`src/rtl/tqvp_gera_gray_pkg.sv`:
```
// Shared definitions for the Gray encoder receiver: register map, FSM encoding,
// STATUS bit positions and a Gray-to-binary helper reusable by the coder peripheral.
package tqvp_gera_gray_pkg;

  localparam logic [3:0] ADDR_STATUS = 4'h0;
  localparam logic [3:0] ADDR_POS    = 4'h1;
  localparam logic [3:0] ADDR_RAW    = 4'h2;
  localparam logic [3:0] ADDR_ACC_L  = 4'h3;
  localparam logic [3:0] ADDR_ACC_H  = 4'h4;
  localparam logic [3:0] ADDR_ERRCNT = 4'h5;
  localparam logic [3:0] ADDR_DEBTHR = 4'h6;
  localparam logic [3:0] ADDR_IRQEN  = 4'h7;

  typedef logic [1:0] state_t;
  localparam state_t ST_INIT   = 2'd0;
  localparam state_t ST_STABLE = 2'd1;
  localparam state_t ST_SETTLE = 2'd2;

  localparam int unsigned STATUS_NEW = 0;
  localparam int unsigned STATUS_ERR = 1;
  localparam int unsigned STATUS_DIR = 2;

  // Any width up to 8 works: zero-extend the code and slice the low bits of the result.
  function automatic logic [7:0] gray2bin(input logic [7:0] g);
    logic [7:0] b;
    b[7] = g[7];
    for (int i = 6; i >= 0; i--) begin
      b[i] = b[i+1] ^ g[i];
    end
    return b;
  endfunction

endpackage

```
`src/rtl/tqvp_gera_gray_encoder_rx_if.sv`:
```
// TinyQV peripheral register bus: 4-bit address, 8-bit write data, combinational read data.
interface tqvp_gera_gray_encoder_rx_if;
  logic [3:0] address;
  logic       data_write;
  logic [7:0] data_in;
  logic [7:0] data_out;

  modport master (output address, output data_write, output data_in, input data_out);
  modport slave  (input address, input data_write, input data_in, output data_out);
endinterface

```
`src/rtl/tqvp_gera_gray_debounce.sv`:
```
// Qualifies a sampled Gray code: a candidate held for thr+1 further cycles produces a
// single-cycle commit pulse. The first code after reset always passes through SETTLE.
module tqvp_gera_gray_debounce
  import tqvp_gera_gray_pkg::*;
#(
  parameter int unsigned GRAY_W = 4
) (
  input  logic              clk,
  input  logic              rst,
  input  logic [GRAY_W-1:0] i_sample,
  input  logic [7:0]        i_thr,
  output logic              o_commit,
  output logic [GRAY_W-1:0] o_cand
);

  state_t            r_state, w_state_d;
  logic [GRAY_W-1:0] r_cand, w_cand_d;
  logic [7:0]        r_cnt, w_cnt_d;

  always_comb begin
    w_state_d = r_state;
    w_cand_d  = r_cand;
    w_cnt_d   = r_cnt;
    o_commit  = 1'b0;
    case (r_state)
      ST_INIT: begin
        w_cand_d  = i_sample;
        w_cnt_d   = 8'd0;
        w_state_d = ST_SETTLE;
      end
      ST_STABLE: begin
        if (i_sample != r_cand) begin
          w_cand_d  = i_sample;
          w_cnt_d   = 8'd0;
          w_state_d = ST_SETTLE;
        end
      end
      ST_SETTLE: begin
        if (i_sample != r_cand) begin
          w_cand_d = i_sample;
          w_cnt_d  = 8'd0;
        end else if (r_cnt >= i_thr) begin
          // >= so that lowering the threshold below cnt commits at once
          o_commit  = 1'b1;
          w_state_d = ST_STABLE;
        end else begin
          w_cnt_d = r_cnt + 8'd1;
        end
      end
      default: w_state_d = ST_INIT;
    endcase
  end

  always_ff @(posedge clk) begin
    if (rst) begin
      r_state <= ST_INIT;
      r_cand  <= '0;
      r_cnt   <= 8'd0;
    end else begin
      r_state <= w_state_d;
      r_cand  <= w_cand_d;
      r_cnt   <= w_cnt_d;
    end
  end

  assign o_cand = r_cand;

endmodule

```
`src/rtl/tqvp_gera_gray_encoder_rx.sv`:
```
// Gray rotary encoder receiver: debounce, Gray-to-binary, step tracking into a 16-bit
// accumulator, illegal-jump flagging. Optional IRQ output enabled by GRAY_RX_IRQ_EN.
module tqvp_gera_gray_encoder_rx
  import tqvp_gera_gray_pkg::*;
#(
  parameter int unsigned GRAY_W       = 4,
  parameter logic [7:0]  DEBOUNCE_RST = 8'd16
) (
  input  logic                       clk,
  input  logic                       rst,
  input  logic [7:0]                 ui_in,
  output logic [7:0]                 uo_out,
  tqvp_gera_gray_encoder_rx_if.slave bus
`ifdef GRAY_RX_IRQ_EN
  ,
  output logic                       user_interrupt
`endif
);

  logic              w_commit;
  logic [GRAY_W-1:0] w_cand;
  logic [7:0]        w_bin_full;
  logic [GRAY_W-1:0] w_bin, w_delta;
  logic              w_step, w_up, w_dn, w_bad;
  logic              w_wr_status, w_wr_acc, w_wr_errcnt, w_wr_debthr, w_rd_acc_l;
  logic [7:0]        w_status, w_data_out;

  logic [GRAY_W-1:0] r_ref_bin;
  logic              r_primed;
  logic [15:0]       r_acc;
  logic [7:0]        r_acc_h_shadow, r_err_cnt, r_deb_thr;
  logic              r_dir, r_err, r_new;

  tqvp_gera_gray_debounce #(.GRAY_W(GRAY_W)) u_debounce (
    .clk      (clk),
    .rst      (rst),
    .i_sample (ui_in[GRAY_W-1:0]),
    .i_thr    (r_deb_thr),
    .o_commit (w_commit),
    .o_cand   (w_cand)
  );

  assign w_bin_full = gray2bin(8'(w_cand));
  assign w_bin      = w_bin_full[GRAY_W-1:0];
  assign w_delta    = w_bin - r_ref_bin;
  // The first commit after reset only establishes the reference position.
  assign w_step     = w_commit & r_primed;
  assign w_up       = w_step && (w_delta == GRAY_W'(1));
  assign w_dn       = w_step && (w_delta == '1);
  assign w_bad      = w_step && (w_delta != '0) && !w_up && !w_dn;

  assign w_wr_status = bus.data_write && (bus.address == ADDR_STATUS);
  assign w_wr_acc    = bus.data_write && (bus.address == ADDR_ACC_L);
  assign w_wr_errcnt = bus.data_write && (bus.address == ADDR_ERRCNT);
  assign w_wr_debthr = bus.data_write && (bus.address == ADDR_DEBTHR);
  assign w_rd_acc_l  = !bus.data_write && (bus.address == ADDR_ACC_L);

  always_ff @(posedge clk) begin
    if (rst) begin
      r_ref_bin      <= '0;
      r_primed       <= 1'b0;
      r_acc          <= 16'd0;
      r_acc_h_shadow <= 8'd0;
      r_err_cnt      <= 8'd0;
      r_deb_thr      <= DEBOUNCE_RST;
      r_dir          <= 1'b0;
      r_err          <= 1'b0;
      r_new          <= 1'b0;
    end else begin
      if (w_commit) begin
        r_ref_bin <= w_bin;
        r_primed  <= 1'b1;
      end
      if (w_up || w_dn) r_dir <= w_up;
      if (w_up || w_dn) r_new <= 1'b1;
      else if (w_wr_status && bus.data_in[STATUS_NEW]) r_new <= 1'b0;
      if (w_bad) r_err <= 1'b1;
      else if (w_wr_status && bus.data_in[STATUS_ERR]) r_err <= 1'b0;
      if (w_wr_acc) r_acc <= 16'd0;
      else if (w_up) r_acc <= r_acc + 16'd1;
      else if (w_dn) r_acc <= r_acc - 16'd1;
      if (w_wr_errcnt) r_err_cnt <= 8'd0;
      else if (w_bad && (r_err_cnt != 8'hFF)) r_err_cnt <= r_err_cnt + 8'd1;
      if (w_rd_acc_l) r_acc_h_shadow <= r_acc[15:8];
      if (w_wr_debthr) r_deb_thr <= bus.data_in;
    end
  end

`ifdef GRAY_RX_IRQ_EN
  logic [1:0] r_ie;
  logic       r_irq;

  always_ff @(posedge clk) begin
    if (rst) begin
      r_ie  <= 2'b00;
      r_irq <= 1'b0;
    end else begin
      if (bus.data_write && (bus.address == ADDR_IRQEN)) r_ie <= bus.data_in[1:0];
      r_irq <= (r_new & r_ie[0]) | (r_err & r_ie[1]);
    end
  end

  assign user_interrupt = r_irq;
`endif

  always_comb begin
    w_status             = 8'd0;
    w_status[STATUS_NEW] = r_new;
    w_status[STATUS_ERR] = r_err;
    w_status[STATUS_DIR] = r_dir;
  end

  always_comb begin
    w_data_out = 8'd0;
    case (bus.address)
      ADDR_STATUS: w_data_out = w_status;
      ADDR_POS:    w_data_out = 8'(r_ref_bin);
      ADDR_RAW:    w_data_out = 8'(w_cand);
      ADDR_ACC_L:  w_data_out = r_acc[7:0];
      ADDR_ACC_H:  w_data_out = r_acc_h_shadow;
      ADDR_ERRCNT: w_data_out = r_err_cnt;
      ADDR_DEBTHR: w_data_out = r_deb_thr;
`ifdef GRAY_RX_IRQ_EN
      ADDR_IRQEN:  w_data_out = {6'd0, r_ie};
`endif
      default:     w_data_out = 8'd0;
    endcase
  end

  assign bus.data_out = w_data_out;

  if (GRAY_W <= 4) begin : g_uo_flags
    assign uo_out = {r_dir, r_err, r_new, 1'b0, 4'(r_ref_bin)};
  end else begin : g_uo_wide
    assign uo_out = 8'(r_ref_bin);
  end

  logic w_unused;
  assign w_unused = &{1'b0, ui_in[7:GRAY_W], w_bin_full[7:GRAY_W]};

endmodule
```
`src/flat_wrapper.sv`:
```
// flat-port wrapper written by rule: the top's interface ports become plain ports
module tqvp_gera_gray_encoder_rx_flat import tqvp_gera_gray_pkg::*;
#(
  parameter int unsigned GRAY_W       = 4,
  parameter logic [7:0]  DEBOUNCE_RST = 8'd16
)
  (clk, rst, ui_in, uo_out, bus_address, bus_data_write, bus_data_in, bus_data_out);
  tqvp_gera_gray_encoder_rx_if bus_i ();
  input  logic clk;
  input  logic rst;
  input  logic [7:0] ui_in;
  output logic [7:0] uo_out;
  input wire logic [$bits(bus_i.address)-1:0] bus_address;
  input wire logic [$bits(bus_i.data_write)-1:0] bus_data_write;
  input wire logic [$bits(bus_i.data_in)-1:0] bus_data_in;
  output wire logic [$bits(bus_i.data_out)-1:0] bus_data_out;
  assign bus_i.address = bus_address;
  assign bus_i.data_write = bus_data_write;
  assign bus_i.data_in = bus_data_in;
  assign bus_data_out = bus_i.data_out;
  tqvp_gera_gray_encoder_rx #(.GRAY_W(GRAY_W), .DEBOUNCE_RST(DEBOUNCE_RST)) u_core (.clk(clk), .rst(rst), .ui_in(ui_in), .uo_out(uo_out), .bus(bus_i));
endmodule
```
`config.mk`:
```
export PLATFORM = asap7
export DESIGN_NAME = tqvp_gera_gray_encoder_rx_flat
export DESIGN_NICKNAME = d
export VERILOG_FILES = /design/src/rtl/tqvp_gera_gray_pkg.sv /design/src/rtl/tqvp_gera_gray_encoder_rx_if.sv /design/src/rtl/tqvp_gera_gray_debounce.sv /design/src/rtl/tqvp_gera_gray_encoder_rx.sv /design/src/flat_wrapper.sv
export SDC_FILE = /design/constraint.sdc
export NUM_CORES = 1
export LEC_CHECK = 0
export ABC_CLOCK_PERIOD_IN_PS = 1490
export BUFFER_PORTS_ARGS = -buffer_cell BUFx2_ASAP7_75t_R
export CAP_MARGIN = 15
export CORE_MARGIN = 0.75
export CORE_UTILIZATION = 65
export CORNER = BC
export CTS_CLUSTER_DIAMETER = 30
export DETAILED_ROUTE_END_ITERATION = 7
export GPL_TIMING_DRIVEN = 0
export PLACE_DENSITY = 0.95
export SYNTH_ARGS = -nofsm -noshare
export SYNTH_HDL_FRONTEND = slang
export SYNTH_SLANG_ARGS = --single-unit
```
`constraint.sdc`:
```
# times in ps, capacitances in fF
create_clock -name clk -period 1490 [get_ports clk]
set_input_delay 447 -clock clk [delete_from_list [all_inputs] [get_ports clk]]
set_output_delay 447 -clock clk [all_outputs]
set_load 1 [all_outputs]
```
# Yosys cells after proc, flatten, opt, wreduce, memory -nomap -nowiden
# Index checks and enable logic that the tools add are counted.
[word_totals]
register_bits = 62
input_bits = 23
elab_cells = 90
[classes]
n_mux = 20
order_cmp = 1
addsub = 5
bitwise_logic = 4
n_eq_ne = 17
reduce_logical = 31
[ops]
columns = ["cell", "count"]
rows = [
  ["$pmux W8 S7", 1],
  ["$mux W16", 2],
  ["$mux W8", 3],
  ["$pmux W8 S3", 1],
  ["$add A16 B1 Y16 const B", 1],
  ["$add A8 B1 Y8 const B", 2],
  ["$sub A16 B1 Y16 const B", 1],
  ["$logic_and A1 B1 Y1", 13],
  ["$eq A4 B3 Y1 const B", 3],
  ["$eq A4 B1 Y1 const B", 2],
  ["$eq A4 B2 Y1 const B", 2],
  ["$ge A8 B8 Y1", 1],
  ["$ne A8 B8 Y1 const B", 1],
  ["$pmux W4 S2", 1],
  ["$reduce_bool A2 Y1", 4],
  ["$mux W1", 7],
  ["$mux W2", 3],
  ["$ne A2 B2 Y1 const B", 3],
  ["$pmux W2 S3", 1],
  ["$reduce_and A3 Y1", 2],
  ["$reduce_or A2 Y1", 3],
  ["$eq A4 B4 Y1 const B", 1],
  ["$logic_not A4 Y1", 1],
  ["$mux W4", 1],
  ["other kinds (14)", 18],
]

# Logic depth before layout (Yosys ltp)
[depth]
depth_word = 10
depth_mapped = 21
ltp_nobuf = 18

# Hierarchy
# A second synthesis with hierarchy kept.
[unflattened]
cells_unflattened = 505
hier_area_um2 = 62.650
[modules_own_cells]
columns = ["module", "area_each_um2", "n_inst", "cells_each"]
rows = [
  ["tqvp_gera_gray_encoder_rx", 48.887, 1, 388],
  ["tqvp_gera_gray_debounce", 13.764, 1, 117],
]

# Least setup slack after synthesis
# No wires, ideal clock.
[synth_path]
path_kind = "input port to output port"
start = "input port bus_address[0]"
end = "output port bus_data_out[1]"
arrival_ps = 581.1
path_stages = 7
required_time_ps = 1043.0
path_buffers = 2
path_slack_ps = 461.9
path_cell_list = "BUFx2 > INVx1 > OR4x1 > BUFx2 > OA22x2 > OA211x2 > NAND2x1"
[synth_via]
elab_chain_len = 2
word_cells_on_any_way = 8
cone_classes = "6 x eq/ne; 1 x mux; 1 x reduce/logical"
[synth_lines]
columns = ["element", "line", "rtl"]
rows = [
  ["from (decl)", "flat_wrapper.sv:13", "input wire logic [$bits(bus_i.address)-1:0] bus_address;"],
  ["$eq A4 B3 Y1, or another cell as far along", "tqvp_gera_gray_encoder_rx.sv:115", "case (bus.address)"],
  ["$pmux W8 S7 (*)", "tqvp_gera_gray_encoder_rx.sv:115", ""],
  ["to (decl)", "flat_wrapper.sv:16", "output wire logic [$bits(bus_i.data_out)-1:0] bus_data_out;"],
]
# Mark *: on every way between the ends. The rest lies on a longest branch, timed or not.

# Worst setup path in the final report
[layout_path]
start = "input port bus_address[2]"
end = "output port bus_data_out[1]"
# Same word-level chain as after synthesis.

==> impl_results.md <==
- Inserted Clock Buffers: 9
- Crit-path slowest cell: OR4x1
- First-pass GRT wire length: 1910 microns
- Worst-margin pin slew: 75.0 ps
- WP data arrival: 614 ps
- P per Cell Area: 1980 nW/um^2
- Final Hold Violating Endpoints: 0
- Post-Synthesis Cells: 477
- Synth Net Count: 502
- # resized after CTS: 0
- Worst Hold Class: register to register
- Placed insts: 577
- Final setup fails: 0
- Final #Nets: 543
- ANT cells: 0
- Clk_skew: 4.28 ps
- Setup CP Type: input pin to output pin
- CP bufs+invs: 4
- Post-Route WL: 1200 microns
- Commonest cells after routing, fill and taps aside: BUFx2 (74), DFFHQNx1 (62), INVx1 (50)
- DP HPWL: 909 microns
- CP Cell Sequence: BUFx2 > INVx1 > OR4x1 > BUFx2 > OA22x2 > OA211x2 > NAND2x1 > BUFx2
- FP Rows: 35
- Root Buffer: BUFx2
- Syn avg cell area: 0.125 sq um
- Die span in x: 11.1 microns
- Status: complete, no violations
- Synth warn: 1
- Finished Layout Cells: 593
- LEAKAGE: 45.6 nW
- Share of layout cells above drive strength 1: 39.6%
- Clk buf depth: 2
- Avg WL per Cell: 2.02 microns
- RSZ-0062 raised after global routing: no
- Critical Path RT: 1043 ps
- Drt pass-1 iters: 4
- Post-DRT Antenna Nets: 0
- Setup TNS: 0 ps
- CP Launch Type: input pin
- CP max stage delay: 29 ps
- Hold_buf cts: 0
- Starting Density: 66.0%
- # fillers: 439
- Via count: 4,579
- Synthesized cell area: 59.6 sq um
- Max VDD drop: 686 uV
- Skew-Pair Late Insertion Delay: 47 ps
- Grt ovf: 0
- Commonest non-fill, non-tap cell in the layout: BUFx2
- Die Span Y: 11.1 microns
- Sequential Area: 18.1 sq um
- Worst Setup End Kind: output pin
- Area delta synth->final: 10.1%
- CTS tree: built
- Largest net degree at the start of global routing: 11
- Worst-path clk slew: 24 ps
- Initial drt markers: 111
- IO Pins: 39
- CP max FO: 9
- Port bufs: 30
- Max-slew violations: 0
- Tmin final: 1061 ps
- Final Wtd Congestion: 0.578
- Peak Freq: 943 MHz
- Final Cycle Share: 71.2%
- Max-cap violations: 0
- Number of global-route vias before repair: 4,120
- Setup bufs post-CTS: 0
- Post-synth cell types: 42
- Critical path's most frequent cell: BUFx2
- DIE AREA: 123 sq um
- H-tree Lvls: 3
- Relative slew slack: 76.6%
- Area of the multi-input gates: 36.5 sq um
- Yosys reg bits: 62
- Clk sinks: 62
- DRC: 0
- Total track usage: 12.2%
- Core ar.: 90.3 sq um
- CP delay by family, top: buffers and inverters
- DR vias/cell: 7.72
- Seq/Total Area, Yosys: 30.3%
-- metal layers --
layer  part of all wire (%)  global-route usage (%)  routed length [microns]
M7                        0                       0                        0
M6                        0                       0                        0
M5                      2.2                    3.14                       26
M4                       13                    3.71                      152
M3                       50                    24.6                      597
M2                       35                    27.7                      422
-- power by group --
| group | total [mW] | internal (mW) | switching [mW] | leakage [nW] |
|---|---|---|---|---|
| logic | 0.0152 | 0.00686 | 0.00828 | 34.0 |
| registers | 0.0635 | 0.0629 | 0.000521 | 10.1 |
| clock network | 0.0517 | 0.0281 | 0.0236 | 1.44 |
-- worst paths after layout --
check / to / slack (ps) / from / cells after the start
setup reg to reg: u_core.r_acc[14] / 944 / u_core.u_debounce.o_cand[3] / 21
hold / removal: u_core.r_primed / 41 / u_core.r_primed / 1
hold reg to reg: u_core.r_primed / 41 / u_core.r_primed / 1
setup / recovery: bus_data_out[1] / 429 / bus_address[2] / 8
-- state kept, by name, indices dropped and copies added, names as in the netlist, 2 cells and up --
| register | flops |
|---|---|
| u_core.r_acc | 16 |
| u_core.r_acc_h_shadow | 8 |
| u_core.r_deb_thr | 8 |
| u_core.r_err_cnt | 8 |
| u_core.r_ref_bin | 4 |
| u_core.u_debounce.o_cand | 4 |
| u_core.u_debounce.r_cnt | 8 |
| u_core.u_debounce.r_state | 2 |
-- synth_stat cells, drive strengths merged --
library cell	number	share of area, %
DFFHQN	62	30
INV	50	3.7
NAND2	43	6.3
BUF	37	4.8
OA211	33	6.5
OR3	28	4.1
AND2	25	3.9
AO21	25	3.7
OR4	18	3.1
XOR2	18	4.8
AND3	17	2.5
XNOR2	17	4.6
AND4	16	2.7
OA22	13	3.2
AOI21	12	2.3
OAI21	12	2.3
NOR2	9	1.3
OA21	8	1.4
OAI22	5	1.2
AO22	3	0.66
AO32	3	0.59
NOR3	3	0.81
OR2	3	0.44
AND5	2	0.39
FA	2	0.68
NAND3	2	0.76
OA222	2	0.59
OR5	2	0.39
AO222	1	0.29
AO31	1	0.39
AOI221	1	0.34
AOI22	1	0.24
OA31	1	0.37
OA33	1	0.24
TIELO	1	0.073
-- per-stage QoR --
| stage | hold WS [ps] | setup slack (ps) | instance area (sq um) | total power [mW] | util, % |
|---|---|---|---|---|---|
| after floorplan | 38.6 | 462 | 59.6 | 0.0783 | - |
| after global placement | 39.9 | 434 | 63.8 | 0.0807 | 70.7 |
| after detailed placement | 40.5 | 431 | 63.8 | 0.0810 | 70.7 |
| after CTS | 41.1 | 432 | 65.7 | 0.130 | 72.7 |
| after global routing | 41.9 | 426 | 65.7 | 0.133 | 72.7 |
| final | 41.2 | 429 | 65.7 | 0.130 | 72.7 |
-- logic make-up (layout without fill, tap and decap cells) --
logic type               after synthesis  count (layout)  synth area share, %
AND/OR/NAND/NOR                      168             168                 26.7
AO/OA/AOI/OAI                        122             122                 24.3
buffers and inverters                 87             133                 8.44
flip-flops                            62              62                 30.3
XOR/XNOR                              35              35                 9.44
adder cells (fa/ha/maj)                2               2                0.685
other                                  1               1               0.0734
-- layout make-up --
| type | count | share of cell area [%] |
|---|---|---|
| Multi-Input combinational cell | 327 | 55.5 |
| Sequential cell | 62 | 27.5 |
| Buffer | 37 | 4.33 |
| Timing Repair Buffer | 30 | 3.33 |
| Inverter | 50 | 3.33 |
| Tap cell | 70 | 3.11 |
| Clock buffer | 15 | 2.64 |
| Clock inverter | 1 | 0.111 |
| Tie cell | 1 | 0.0666 |
Note: power is estimated with default switching activity, not from simulation.
